### src/rtl/packet_arbiter.sv
// Round-robin N-to-1 merge point: the winning input is enqueued into a small FIFO
// that drains on a single val/rdy output stream. Messages pass through untouched.
module packet_arbiter #(
   parameter int unsigned nbits    = 32,
   parameter int unsigned ninputs  = 8,
   parameter int unsigned nentries = 2
) (
   input  logic             clk,
   input  logic             reset,
   input  logic             istream_val [0:ninputs-1],
   input  logic [nbits-1:0] istream_msg [0:ninputs-1],
   output logic             istream_rdy [0:ninputs-1],
   output logic             ostream_val,
   output logic [nbits-1:0] ostream_msg,
   input  logic             ostream_rdy
);

   localparam int unsigned ptr_w  = $clog2(ninputs);
   localparam int unsigned addr_w = $clog2(nentries);
   localparam int unsigned cnt_w  = $clog2(nentries + 1);

   logic [ptr_w-1:0]   prio_q, prio_d, gnt_ptr;
   logic [addr_w-1:0]  rd_ptr_q, wr_ptr_q, rd_ptr_nxt, wr_ptr_nxt;
   logic [cnt_w-1:0]   count_q, count_d;
   logic [nbits-1:0]   mem_q [0:nentries-1];
   logic [ninputs-1:0] req, gnt_oh;
   logic [nbits-1:0]   enq_msg;
   logic               space, found, enq, deq;

   // Space comes from the registered count only, so ostream_rdy never reaches istream_rdy.
   assign space       = (count_q < cnt_w'(nentries));
   assign enq         = found & space;
   assign ostream_val = (count_q != '0);
   assign deq         = ostream_val & ostream_rdy;
   assign ostream_msg = mem_q[rd_ptr_q];

   always_comb begin
      req     = '0;
      gnt_oh  = '0;
      gnt_ptr = '0;
      found   = 1'b0;
      for (int unsigned i = 0; i < ninputs; i++) begin
         req[i] = istream_val[i];
      end
      // First pass covers inputs at or above the pointer, second pass wraps to the rest.
      for (int unsigned i = 0; i < ninputs; i++) begin
         if (!found && req[i] && (ptr_w'(i) >= prio_q)) begin
            found     = 1'b1;
            gnt_oh[i] = 1'b1;
            gnt_ptr   = ptr_w'(i);
         end
      end
      for (int unsigned i = 0; i < ninputs; i++) begin
         if (!found && req[i]) begin
            found     = 1'b1;
            gnt_oh[i] = 1'b1;
            gnt_ptr   = ptr_w'(i);
         end
      end
   end

   always_comb begin
      enq_msg = '0;
      for (int unsigned i = 0; i < ninputs; i++) begin
         istream_rdy[i] = gnt_oh[i] & space & reset;
         if (gnt_oh[i]) begin
            enq_msg = istream_msg[i];
         end
      end
   end

   always_comb begin
      prio_d = prio_q;
      if (enq) begin
         prio_d = (gnt_ptr == ptr_w'(ninputs - 1)) ? '0 : gnt_ptr + ptr_w'(1);
      end
   end

   assign wr_ptr_nxt = (wr_ptr_q == addr_w'(nentries - 1)) ? '0 : wr_ptr_q + addr_w'(1);
   assign rd_ptr_nxt = (rd_ptr_q == addr_w'(nentries - 1)) ? '0 : rd_ptr_q + addr_w'(1);

   always_comb begin
      count_d = count_q;
      case ({enq, deq})
         2'b10:   count_d = count_q + cnt_w'(1);
         2'b01:   count_d = count_q - cnt_w'(1);
         default: count_d = count_q;
      endcase
   end

   always_ff @(posedge clk or negedge reset) begin
      if (!reset) begin
         prio_q   <= '0;
         count_q  <= '0;
         rd_ptr_q <= '0;
         wr_ptr_q <= '0;
      end else begin
         prio_q  <= prio_d;
         count_q <= count_d;
         if (enq) begin
            wr_ptr_q <= wr_ptr_nxt;
         end
         if (deq) begin
            rd_ptr_q <= rd_ptr_nxt;
         end
      end
   end

   // Storage needs no reset; ostream_val masks stale entries.
   always_ff @(posedge clk) begin
      if (enq && reset) begin
         mem_q[wr_ptr_q] <= enq_msg;
      end
   end

endmodule
### config.mk
export PLATFORM = ihp-sg13g2
export DESIGN_NAME = packet_arbiter
export DESIGN_NICKNAME = d
export VERILOG_FILES = /design/src/rtl/packet_arbiter.sv
export SDC_FILE = /design/constraint.sdc
export NUM_CORES = 1
export LEC_CHECK = 0
export ABC_AREA = 0
export ABC_CLOCK_PERIOD_IN_PS = 3500
export BUFFER_PORTS_ARGS = -buffer_cell sg13g2_buf_2
export CORE_MARGIN = 20
export CORE_UTILIZATION = 40
export DETAILED_ROUTE_END_ITERATION = 7
export HOLD_SLACK_MARGIN = 0.05
export PLACE_DENSITY = 0.78
export SLEW_MARGIN = 20
export SYNTH_ARGS = -nofsm -noshare
export SYNTH_HDL_FRONTEND = slang
export SYNTH_SLANG_ARGS = --single-unit
export TNS_END_PERCENT = 1
### constraint.sdc
create_clock -name clk -period 3.5 [get_ports clk]
set_input_delay 0.175 -clock clk [delete_from_list [all_inputs] [get_ports clk]]
set_output_delay 0.175 -clock clk [all_outputs]
set_load 0.1 [all_outputs]
==> results by group, run 1 <==
Yosys
  – Most frequent cell after synthesis: nand4_1
  – Synth top area share: 30.0%
  – Area leader, netlist: dfrbpq_1
  – Main combinational cell family by area after synthesis: simple AND/OR/NAND/NOR gates
  – Cells after synthesis: between 800 and 900
  – XOR/XNOR share of the synthesized area: less than 1%
  – Cell area after synthesis: about 12000 um2
  – Sequential fraction of the synthesis area: approximately 30%
  – Synth area leaders: dfrbpq_1, nand4_1, mux2_1
  – Post-synthesis mux area share: between 7 and 8%
  – Synth unique cells: 32
  – Top_reg_cell synth: dfrbpq_1
  – Post-synthesis simple-gate area fraction: just under 30%
  – Average size of a mapped cell: approximately 13 um2
  – Ys Warns: 1
  – Compound-cell area share of the yosys netlist: 21.7%
  – Synth Register Bits: 71
  – Top cells by count, synth: nand4_1, a21oi_1, buf_1, dfrbpq_1

Pwr
  – Clock share of power: 16.3%
  – Comb power frac: roughly 54%
  – Max VDD drop: approximately 3.5 mV
  – PwrDens: a little under 400 nW/um2
  – Power Internal: 3.31 mW
  – Sw Ratio: between 40% and 50%
  – Net Sw Power: about 2.7 mW
  – Reg power frac: around 30%
  – P_leak: 877 nW

Worst setup path
  – Worst Path Max Fanout: 8
  – CP Cell Sequence: buf_1 > nor2_1 > a221oi_1 > and3_2 > buf_1 > and2_1 > buf_2
  – Kind of end point of the critical path: output pin
  – Most used cell, CP: buf_1
  – Flop2flop setup slack: roughly 1.2 ns
  – CP Launch Type: register
  – Data arrival, critical path: 2.18 ns
  – Crit-path max cell delay: between 0.4 and 0.5 ns
  – Setup Crit Path Kind: register to output pin
  – CP max-delay cell: a221oi_1
  – CP Data Required Time: 3.32 ns
  – CP top delay family: simple AND/OR/NAND/NOR gates
  – CP bufs+invs: 3

Timing
  – Slew Viols, Final: 0
  – Final min period: between 2 and 2.5 ns
  – Worst-Margin Slew: around 0.50 ns
  – Setup_tns: 0 ns
  – F_max: about 420 MHz
  – Final period util: approximately two thirds
  – Final setup vio count: 0
  – Hold Fails Final Rpt: 0
  – Final clock skew: roughly 0.0038 ns
  – RSZ-0062 raised after global routing: no
  – Max-fanout violation count: 1
  – Slew margin rel.: ~80%

Place
  – Routability cong.: 0.620
  – Detail Placement HPWL: 34600 um
  – Dpl cell area: approximately 15000 um2
  – Port bufs: between 300 and 400

Drt
  – WL final: between 40000 and 50000 um
  – DR DRC count: 0
  – DR vias/cell: 6.36
  – Routed length on Metal4: ~2500 um
  – Number of detailed-route iterations in the first pass: 5
  – ANT nets after route: 0
  – Routed wire per std cell: roughly 31 um
  – DRT iter0 DRCs: between 600 and 700
  – Top layer in use: Metal5
  – Routed wl Metal3: ~19000 um
  – Vias: roughly 8.2k
  – Metal2 Wirelength: roughly 19000 um

Clocking
  – CTS tree: done
  – Setup Buffers After CTS: 0
  – Skew-Pair Late Insertion Delay: a little under 0.3 ns
  – Total CTS buffers: 17
  – Root Buffer: buf_8
  – Htree depth: 4
  – CTS max path bufs: 2
  – Clock-pin slew on the worst setup and hold paths: about 0.03 ns
  – CTS sink count: 71

Cells and area
  – Share of cells above drive strength 1: around a quarter
  – Nets: roughly 1.5k
  – Final Instance Area: ~16000 um2
  – Area grow syn2layout: 34.5%
  – Antenna diodes: 0

Floorplanning
  – Total core area: ~28000 um2
  – I/O pins: ~310
  – Total number of placement rows: 44
  – Die height: about 210 um
  – Die W: about 210 um
  – Tap cells: 0
  – Die ar.: roughly 44000 um2
  – Initial Util: between 40% and 50%

Global routing
  – Vias in the first global route: a little over 8k
  – Initial antenna violation count: 0
  – Largest net degree at the start of global routing: 17
  – Total gr overflow: 0
  – All-Layer GR Usage: 11.8%
  – First-pass GRT wire length: around 59000 um

Status
  – Outcome: complete, but fails checks
  – Failing checks: max-fanout violations

Hold path
  – Type of the worst min-delay path: input pin to register

Run
  – Max-cap viol count: 0
==> cells in the final DEF (no fill, tap or decap) <==
cell type,synthesis,layout
buf_16,2,16
inv_1,59,68
buf_2,23,307
dlygate4sd3_1,0,1
nand2_1,30,30
nor2b_1,4,4
a21o_1,5,5
and2_1,16,16
buf_8,3,1
nor2_1,59,59
a221oi_1,41,41
nand3b_1,26,26
a21oi_1,88,88
nand2_2,2,2
nand2b_1,9,9
and3_2,2,2
or4_1,1,1
nand3_1,28,28
nor4_1,5,5
nor3_1,4,4
and3_1,27,27
xnor2_1,2,2
nand4_1,109,109
and4_1,9,9
buf_1,76,124
mux2_1,48,48
or2_1,7,7
o21ai_1,56,56
tiehi,1,64
dfrbpq_1,71,71
a22oi_1,51,51
nor4_2,1,1
==> per-layer routing <==
metal   vias up  global-route usage, %
Metal5        -                      0
Metal4        5                  0.379
Metal3      414                   19.8
Metal2     3694                   28.1
Metal1     4044                      -
==> per-stage QoR <==
step / setup WS [ns] / utilization (%) / power, mW / std cells / hold WS (ns)
final: 1.14 / 55.1 / 6.03 / 1282 / 0.144
after global routing: 0.992 / 55.1 / 6.35 / 1282 / 0.132
after CTS: 1.14 / 55.1 / 6.04 / 1282 / 0.128
after detailed placement: 1.22 / 52.2 / 5.04 / 1255 / 0.294
after global placement: 1.24 / 52.2 / 4.98 / 1255 / 0.292
after floorplan: 1.79 / - / 4.19 / 931 / 0.272
==> power by group through the flow <==
| stage | clock [mW] | combinational, mW | sequential, mW |
|---|---|---|---|
| 6_report | 0.984 | 3.24 | 1.80 |
| 5_1_grt | 1.03 | 3.49 | 1.83 |
| 4_1_cts | 0.994 | 3.24 | 1.80 |
| 3_5_place_dp | 0 | 3.23 | 1.81 |
| 3_3_place_gp | 0 | 3.19 | 1.79 |
| 2_1_floorplan | 0 | 2.44 | 1.75 |
==> worst register-to-register path: stages, from the launching register on <==
cell      delay (ns)
dfrbpq_1        0.24
nand2_2         0.11
a221oi_1        0.38
nand2_2         0.13
nor4_2          0.35
or2_1           0.18
buf_1           0.15
buf_1           0.19
buf_1           0.20
a221oi_1        0.14
a21oi_1         0.11
==> final timing paths <==
kind                                  startpoint        endpoint  cells after the start
min in group asynchronous                  reset      count_q[0]                      1
worst max-delay path                   prio_q[1]  istream_rdy[3]                      7
worst max register to register         prio_q[2]    mem_q[0][13]                     10
worst min-delay path            istream_msg[144]    mem_q[1][16]                      3
worst min register to register      mem_q[1][16]    mem_q[1][16]                      2
max in group asynchronous                  reset        wr_ptr_q                      1
==> flip-flops by register name, indices dropped and copies added (netlist names) <==
register	cells
prio_q	3
mem_q	64
wr_ptr_q	1
rd_ptr_q	1
count_q	2
==> layout make-up <==
type | count | area (um2)
inverter | 59 | 321
fill | 1656 | 12700
multi-input combinational | 630 | 6810
tie | 64 | 464
timing repair buffer | 432 | 3700
clock inverter | 9 | 49.0
sequential | 71 | 3480
clock buffer | 17 | 749
==> repair_timing <==
item / in CTS / in global routing
gates resized for setup: 0 / 0
hold buffers: 1 / 0
endpoints found under the hold margin: 1 / 0
==> kinds of logic after synthesis <==
kind of cell / count (synthesis)
compound gates: 241
flops: 71
mux: 48
other cells: 1
xor+xnor: 2
simple gates: 339
buf+inv: 166
(Power assumes the default switching activity.)
==> run 2, diff against run 1 <==
--- a/config.mk
+++ b/config.mk
@@ -6,13 +6,13 @@
 export NUM_CORES = 1
 export LEC_CHECK = 0
 export ABC_AREA = 0
-export ABC_CLOCK_PERIOD_IN_PS = 3500
+export ABC_CLOCK_PERIOD_IN_PS = 2000
 export BUFFER_PORTS_ARGS = -buffer_cell sg13g2_buf_2
 export CORE_MARGIN = 20
 export CORE_UTILIZATION = 40
 export DETAILED_ROUTE_END_ITERATION = 7
 export HOLD_SLACK_MARGIN = 0.05
-export PLACE_DENSITY = 0.78
+export PLACE_DENSITY = 0.81
 export SLEW_MARGIN = 20
 export SYNTH_ARGS = -nofsm -noshare
 export SYNTH_HDL_FRONTEND = slang
==> constraint.sdc (replaced) <==
create_clock -name clk -period 2 [get_ports clk]
set_input_delay 0.1 -clock clk [delete_from_list [all_inputs] [get_ports clk]]
set_output_delay 0.1 -clock clk [all_outputs]
set_load 0.1 [all_outputs]
==> results by group, run 2 (synthesized netlist as in run 1, its figures left out) <==
Floorplanning
  – Initial Util: 41.0% (unchanged)
  – Total core area: 28300 um2 (unchanged)
  – Die ar.: 44200 um2 (unchanged)
  – I/O pins: 308 (unchanged)
  – Tap cells: 0 (unchanged)
  – Die height: 210 um (unchanged)
  – Total number of placement rows: 44 (unchanged)
  – Die W: 210 um (unchanged)

Clocking
  – Total CTS buffers: 17 (unchanged)
  – CTS max path bufs: 2 (unchanged)
  – Root Buffer: buf_8
  – Htree depth: 4 (unchanged)
  – Skew-Pair Late Insertion Delay: 0.29 ns (about the same)
  – Clock-pin slew on the worst setup and hold paths: 0.03 ns (about the same)
  – CTS sink count: 71 (unchanged)
  – CTS tree: done

Pwr
  – Max VDD drop: 8.29 mV (+130%)
  – Pwr Total: 10.8 mW (+79%)
  – P_leak: 851 nW (-3.0%)
  – PwrDens: 665 nW/um2 (+72%)

Hold path
  – HP Start: istream_msg[186]
  – Type of the worst min-delay path: input pin to register

Global routing
  – First-pass GRT wire length: 61600 um (+4.1%)
  – Vias in the first global route: 8293 (+0.81%)
  – All-Layer GR Usage: 12.5% (+0.61 points)
  – Total gr overflow: 0 (unchanged)
  – Initial antenna violation count: 0 (unchanged)
  – Largest net degree at the start of global routing: 17 (unchanged)

Worst setup path
  – Setup Crit Path Kind: register to output pin
  – Kind of end point of the critical path: output pin
  – CP Data Required Time: 1.90 ns (-1.42 ns)
  – CP Cell Sequence: buf_1 > nand4_1 > nor4_1 > a21o_2 > and3_1 > buf_2 > and2_1 > buf_16
  – Data arrival, critical path: 1.83 ns (-0.35 ns)
  – Reg2reg start: prio_q[1]
  – Crit-path max cell delay: 0.24 ns (-0.23 ns)
  – CP max-delay cell: dfrbpq_1
  – CP Launch Type: register
  – CP startpoint: prio_q[1]
  – Worst Path Max Fanout: 7 (-1)

Drt
  – DRT iter0 DRCs: 651 (-3.8%)
  – Routed wire per std cell: 32.1 um (+2.4%)
  – Number of detailed-route iterations in the first pass: 5 (unchanged)
  – Metal2 Wirelength: 20400 um (+8.9%)
  – DR vias/cell: 6.45 (+1.3%)
  – ANT nets after route: 0 (unchanged)
  – DR DRC count: 0 (unchanged)
  – Vias: 8497 (+4.2%)
  – Routed length on Metal4: 2780 um (+9.5%)
  – Routed wl Metal3: 18900 um (+0.92%)
  – WL final: 42200 um (+5.3%)

Timing
  – Final period util: 96.6%
  – Worst-Margin Slew: 0.377 ns (-0.127 ns)
  – Slew Viols, Final: 0 (unchanged)
  – Final clock skew: 0.00373 ns (-0.0000502 ns)
  – Final setup vio count: 0 (unchanged)
  – RSZ-0062 raised after global routing: yes
  – Max-fanout violation count: 1 (unchanged)
  – F_max: 517 MHz
  – Final min period: ~1.9 ns
  – WHS: 0.0696 ns (-0.0745 ns)
  – Setup_tns: 0 ns (unchanged)
  – Hold Fails Final Rpt: 0 (unchanged)
  – Slew margin rel.: 85.0% (+5.1 points)

Place
  – Routability cong.: 0.627 (+1.2%)
  – Detail Placement HPWL: 36100 um (+4.5%)
  – Placed Cells: 1289 (+2.7%)
  – Port bufs: 307 (unchanged)

Cells and area
  – Nets: 1578 (+2.3%)
  – Antenna diodes: 0 (unchanged)
  – Share of cells above drive strength 1: 27.3% (+1.7 points)
  – Most flops, register: mem_q
  – Largest registers: mem_q x64, prio_q x3, count_q x2
  – Max FFs per register: 64 (unchanged)
  – Area grow syn2layout: 40.3%
  – Post-Layout Cell Count: 1318 (+2.8%)
  – Most common cell after layout, fill and taps aside: buf_2
  – Final Core Density: 57.5% (+2.4 points)
  – Commonest non-fill, non-tap cells in the layout: buf_2, buf_1, nand4_1, a21oi_1, dfrbpq_1

Status
  – Failing checks: max-fanout violations
  – Outcome: complete, but fails checks

Run
  – Max-cap viol count: 0 (unchanged)
-- run 2: cell types whose count changed in the layout (fill, tap and decap cells not counted), sizes merged --
| cell | before | now |
|---|---|---|
| buf | 448 | 484 |
-- run 2: path summary, 6_finish.rpt --
check	endpoint	slack [ns]	depth (start not counted)
max	istream_rdy[1]	0.07	8
max reg2reg	mem_q[1][8]	0.13	11
min reg2reg	mem_q[1][22]	0.31	2
min in group asynchronous	count_q[1]	0.08	1
min	mem_q[0][26]	0.07	3
max in group asynchronous	count_q[0]	1.90	1
-- run 2: timing repair --
item,CTS,global route
gates resized for setup,2,8
pin swaps,1,2
endpoints found under the hold margin,3,0
hold buffers,1,0
setup buffers,1,1
endpoints found under the setup margin,9,15
-- run 2: critical path, delay by kind of cell, from the launching register on --
family	cells	cell delay, ns
AOI/OAI and AO/OA	1	0.19
DFF	1	0.24
buffers and inverters	3	0.44
and+or+nand+nor	4	0.67
-- run 2: metal layers --
layer / vias up / GRT usage (%) / part of all wire (%)
Metal1: 4124 / - / -
Metal2: 3907 / 30.7 / 48
Metal3: 452 / 19.9 / 45
Metal4: 14 / 0.369 / 6.6
Metal5: - / 0 / 0.20
-- run 2: metrics by stage --
step	cell area, um2	setup WS (ns)
after floorplan	12000	0.372
after CTS	16200	0.0458
final	16200	0.0672
after global placement	15400	0.184
after detailed placement	15400	-0.0490
after global routing	16200	-0.0228
-- run 2: power breakdown --
part,total (mW),switching [mW],internal (mW)
Clock,1.71,0.503,1.21
Combinational,5.94,4.06,1.88
Sequential,3.16,0.268,2.89
Total,10.8,4.83,5.98
-- run 2: cell type report --
cell class	count	area [um2]
clock buffer	17	749
clock inverter	9	49.0
sequential	71	3480
fill	1636	12000
inverter	59	321
tie	64	464
multi-input combinational	630	6830
timing repair buffer	468	4350
==> run 3, diff against run 2 <==
--- a/config.mk
+++ b/config.mk
@@ -6,7 +6,7 @@
 export NUM_CORES = 1
 export LEC_CHECK = 0
 export ABC_AREA = 0
-export ABC_CLOCK_PERIOD_IN_PS = 2000
+export ABC_CLOCK_PERIOD_IN_PS = 1550
 export BUFFER_PORTS_ARGS = -buffer_cell sg13g2_buf_2
 export CORE_MARGIN = 20
 export CORE_UTILIZATION = 40
==> constraint.sdc (replaced) <==
create_clock -name clk -period 1.55 [get_ports clk]
set_input_delay 0.0775 -clock clk [delete_from_list [all_inputs] [get_ports clk]]
set_output_delay 0.0775 -clock clk [all_outputs]
set_load 0.1 [all_outputs]
==> results by group, run 3 (synthesized netlist as in run 1, its figures left out) <==
Worst setup path
  – Worst Path Max Fanout: 6 (-1)
  – CP Cell Sequence: nand2_2 > a221oi_1 > buf_2 > nand2_2 > nor4_2 > or2_1 > buf_8 > buf_8 > and2_2 > buf_16
  – CP startpoint: prio_q[2]
  – CP max-delay cell: dfrbpq_2
  – Critical path depth: 10 (+2)
  – CP Data Required Time: 1.47 ns (-0.43 ns)
  – CP Capture Point: istream_rdy[4]
  – CP Launch Type: register
  – CP top delay family: simple AND/OR/NAND/NOR gates
  – Kind of end point of the critical path: output pin
  – Flop2flop setup slack: -0.18 ns (-0.31 ns)
  – CP bufs+invs: 4 (+1)
  – Worst r2r path cells: 13 (+2)
  – Setup Crit Path Kind: register to output pin
  – Data arrival, critical path: 1.72 ns (-0.11 ns)
  – Crit-path max cell delay: 0.22 ns (-0.02 ns)
  – Reg2reg start: prio_q[2]
  – R2R Path End: mem_q[0][4]

Pwr
  – Sw Ratio: 43.7% (-0.98 points)
  – Power Internal: 8.37 mW (+40%)
  – P_leak: 803 nW (-5.7%)
  – Clock share of power: 15.0% (-0.8 points)
  – Comb power frac: 57.4% (+2.5 points)
  – Net Sw Power: 6.50 mW (+35%)
  – Max VDD drop: 9.42 mV (+14%)
  – PwrDens: 836 nW/um2 (+26%)
  – Reg power frac: 27.6% (-1.6 points)

Clocking
  – CTS tree: done
  – CTS max path bufs: 2 (unchanged)
  – Total CTS buffers: 17 (unchanged)
  – Clock-pin slew on the worst setup and hold paths: 0.03 ns (about the same)
  – Skew-Pair Late Insertion Delay: 0.30 ns (about the same)
  – Root Buffer: buf_8
  – Htree depth: 4 (unchanged)
  – CTS sink count: 71 (unchanged)

Floorplanning
  – Die W: 210 um (unchanged)
  – Die ar.: 44200 um2 (unchanged)
  – Die height: 210 um (unchanged)
  – Initial Util: 41.0% (unchanged)
  – Total core area: 28300 um2 (unchanged)
  – I/O pins: 308 (unchanged)
  – Tap cells: 0 (unchanged)
  – Total number of placement rows: 44 (unchanged)

Cells and area
  – Most common cell after layout, fill and taps aside: buf_2
  – Max FFs per register: 64 (unchanged)
  – Nets: 1652 (+4.7%)
  – Antenna diodes: 0 (unchanged)
  – Largest registers: mem_q x64, prio_q x3, count_q x2
  – Area grow syn2layout: 53.5%
  – Share of cells above drive strength 1: 33.6% (+6.3 points)
  – Commonest non-fill, non-tap cells in the layout: buf_2, nand4_1, buf_1, a21oi_1, dfrbpq_1
  – Most flops, register: mem_q

Timing
  – Max-fanout violation count: 1 (unchanged)
  – F_max: about 560 MHz
  – Setup ws final: -0.245 ns (-0.313 ns)
  – Hold Fails Final Rpt: 0 (unchanged)
  – Slew Viols, Final: 0 (unchanged)
  – Worst-Margin Slew: 0.302 ns (-0.0742 ns)
  – Slew margin rel.: 87.9% (+3.0 points)
  – WHS: 0.0668 ns (-0.00281 ns)
  – RSZ-0062 raised after global routing: yes
  – Final period util: 116%
  – Final setup vio count: 75 (+75)
  – Final min period: approximately 1.8 ns
  – Final clock skew: 0.0106 ns (+0.00691 ns)
  – Setup_tns: -5.72 ns (-5.72 ns)

Global routing
  – All-Layer GR Usage: 12.7% (+0.28 points)
  – Total gr overflow: 0 (unchanged)
  – First-pass GRT wire length: 63300 um (+2.6%)
  – Vias in the first global route: 8550 (+3.1%)
  – Initial antenna violation count: 0 (unchanged)
  – Largest net degree at the start of global routing: 17 (unchanged)

Drt
  – Routed wl Metal3: 19700 um (+4.0%)
  – Number of detailed-route iterations in the first pass: 5 (unchanged)
  – DR vias/cell: 6.40 (-0.77%)
  – DR DRC count: 0 (unchanged)
  – Routed length on Metal4: 3260 um (+17%)
  – ANT nets after route: 0 (unchanged)
  – WL final: 44900 um (+6.2%)
  – Routed wire per std cell: 32.2 um (+0.60%)
  – Vias: 8905 (+4.8%)
  – DRT iter0 DRCs: 731 (+12%)
  – Metal2 Wirelength: 21900 um (+7.0%)

Run
  – Max-cap viol count: 0 (unchanged)

Place
  – Detail Placement HPWL: 36400 um (+0.69%)
  – Routability cong.: 0.627 (about the same)
  – Port bufs: 307 (unchanged)

Hold path
  – HP Start: istream_msg[188]
  – Type of the worst min-delay path: input pin to register

Status
  – Failing checks: max-fanout violations, negative setup slack
  – Outcome: complete, but fails checks
## run 3: cell types whose count changed in the layout (fill, tap and decap cells not counted), moves of 7 or more
| cell | previous run | this run |
|---|---|---|
| nor2_1 | 59 | 51 |
| buf_4 | 5 | 31 |
| nor2_2 | 0 | 8 |
| dlygate4sd3_1 | 1 | 27 |
| and2_2 | 1 | 8 |
| buf_1 | 135 | 102 |
| buf_2 | 317 | 346 |
| buf_8 | 3 | 29 |
| and2_1 | 15 | 8 |
## run 3: worst min-delay path, delay by kind of cell
family                 cells  cell delay [ns]
buffers and inverters      1             0.07
AO/OA/AOI/OAI              2             0.15
## run 3: worst min-delay path by stage
| stage | cells past startpoint | slack, ns | to |
|---|---|---|---|
| after floorplan | 0 | 0.17 | count_q[0] |
| after global placement | 2 | 0.26 | count_q[1] |
| after detailed placement | 2 | 0.27 | count_q[1] |
| after CTS | 1 | 0.05 | count_q[0] |
| after global routing | 3 | 0.06 | mem_q[1][8] |
| final | 3 | 0.07 | mem_q[1][28] |
## run 3: what timing repair did
item,CTS,global route
hold endpoints to repair,26,12
setup buffers,12,11
resized for setup,29,75
hold buffers,23,4
pin swaps,13,51
endpoints found under the setup margin,64,78
gates cloned,0,0
## run 3: area by class of cell
type,instances,area [um2]
clock buffers,17,749
inverters,59,330
flip-flops and latches,71,3480
fillers,1473,10500
tie cells,64,464
multi-input cells,630,6910
repair buffers,542,5790
clock inverters,9,49.0
## run 3: power groups by stage
stage                     Clock [mW]  Combinational, mW  Sequential (mW)
final                           2.23               8.54             4.10
after global routing            2.31               9.08             4.16
after CTS                       2.24               8.09             4.08
after detailed placement           0               7.89             4.09
after global placement             0               7.76             4.04
after floorplan                    0               5.52             3.94
## run 3: stage by stage
| step | area [um2] | total power, mW | instances | util [%] | setup slack [ns] |
|---|---|---|---|---|---|
| global placement | 15900 | 11.8 | 1316 | 56.4 | -0.0312 |
| detailed placement | 15900 | 12.0 | 1316 | 56.4 | -0.104 |
| floorplan | 12000 | 9.46 | 931 | - | 0.0139 |
| global route | 17800 | 15.6 | 1392 | 62.9 | -0.290 |
| finish | 17800 | 14.9 | 1392 | 62.9 | -0.245 |
| CTS | 17300 | 14.4 | 1377 | 61.3 | -0.122 |
## run 3: layer usage
| metal | share of wire [%] | track usage, % | vias to the layer above |
|---|---|---|---|
| Metal3 | 44 | 20.3 | 498 |
| Metal5 | 0.11 | 0 | - |
| Metal1 | - | - | 4280 |
| Metal2 | 49 | 31.6 | 4119 |
| Metal4 | 7.3 | 0.299 | 8 |
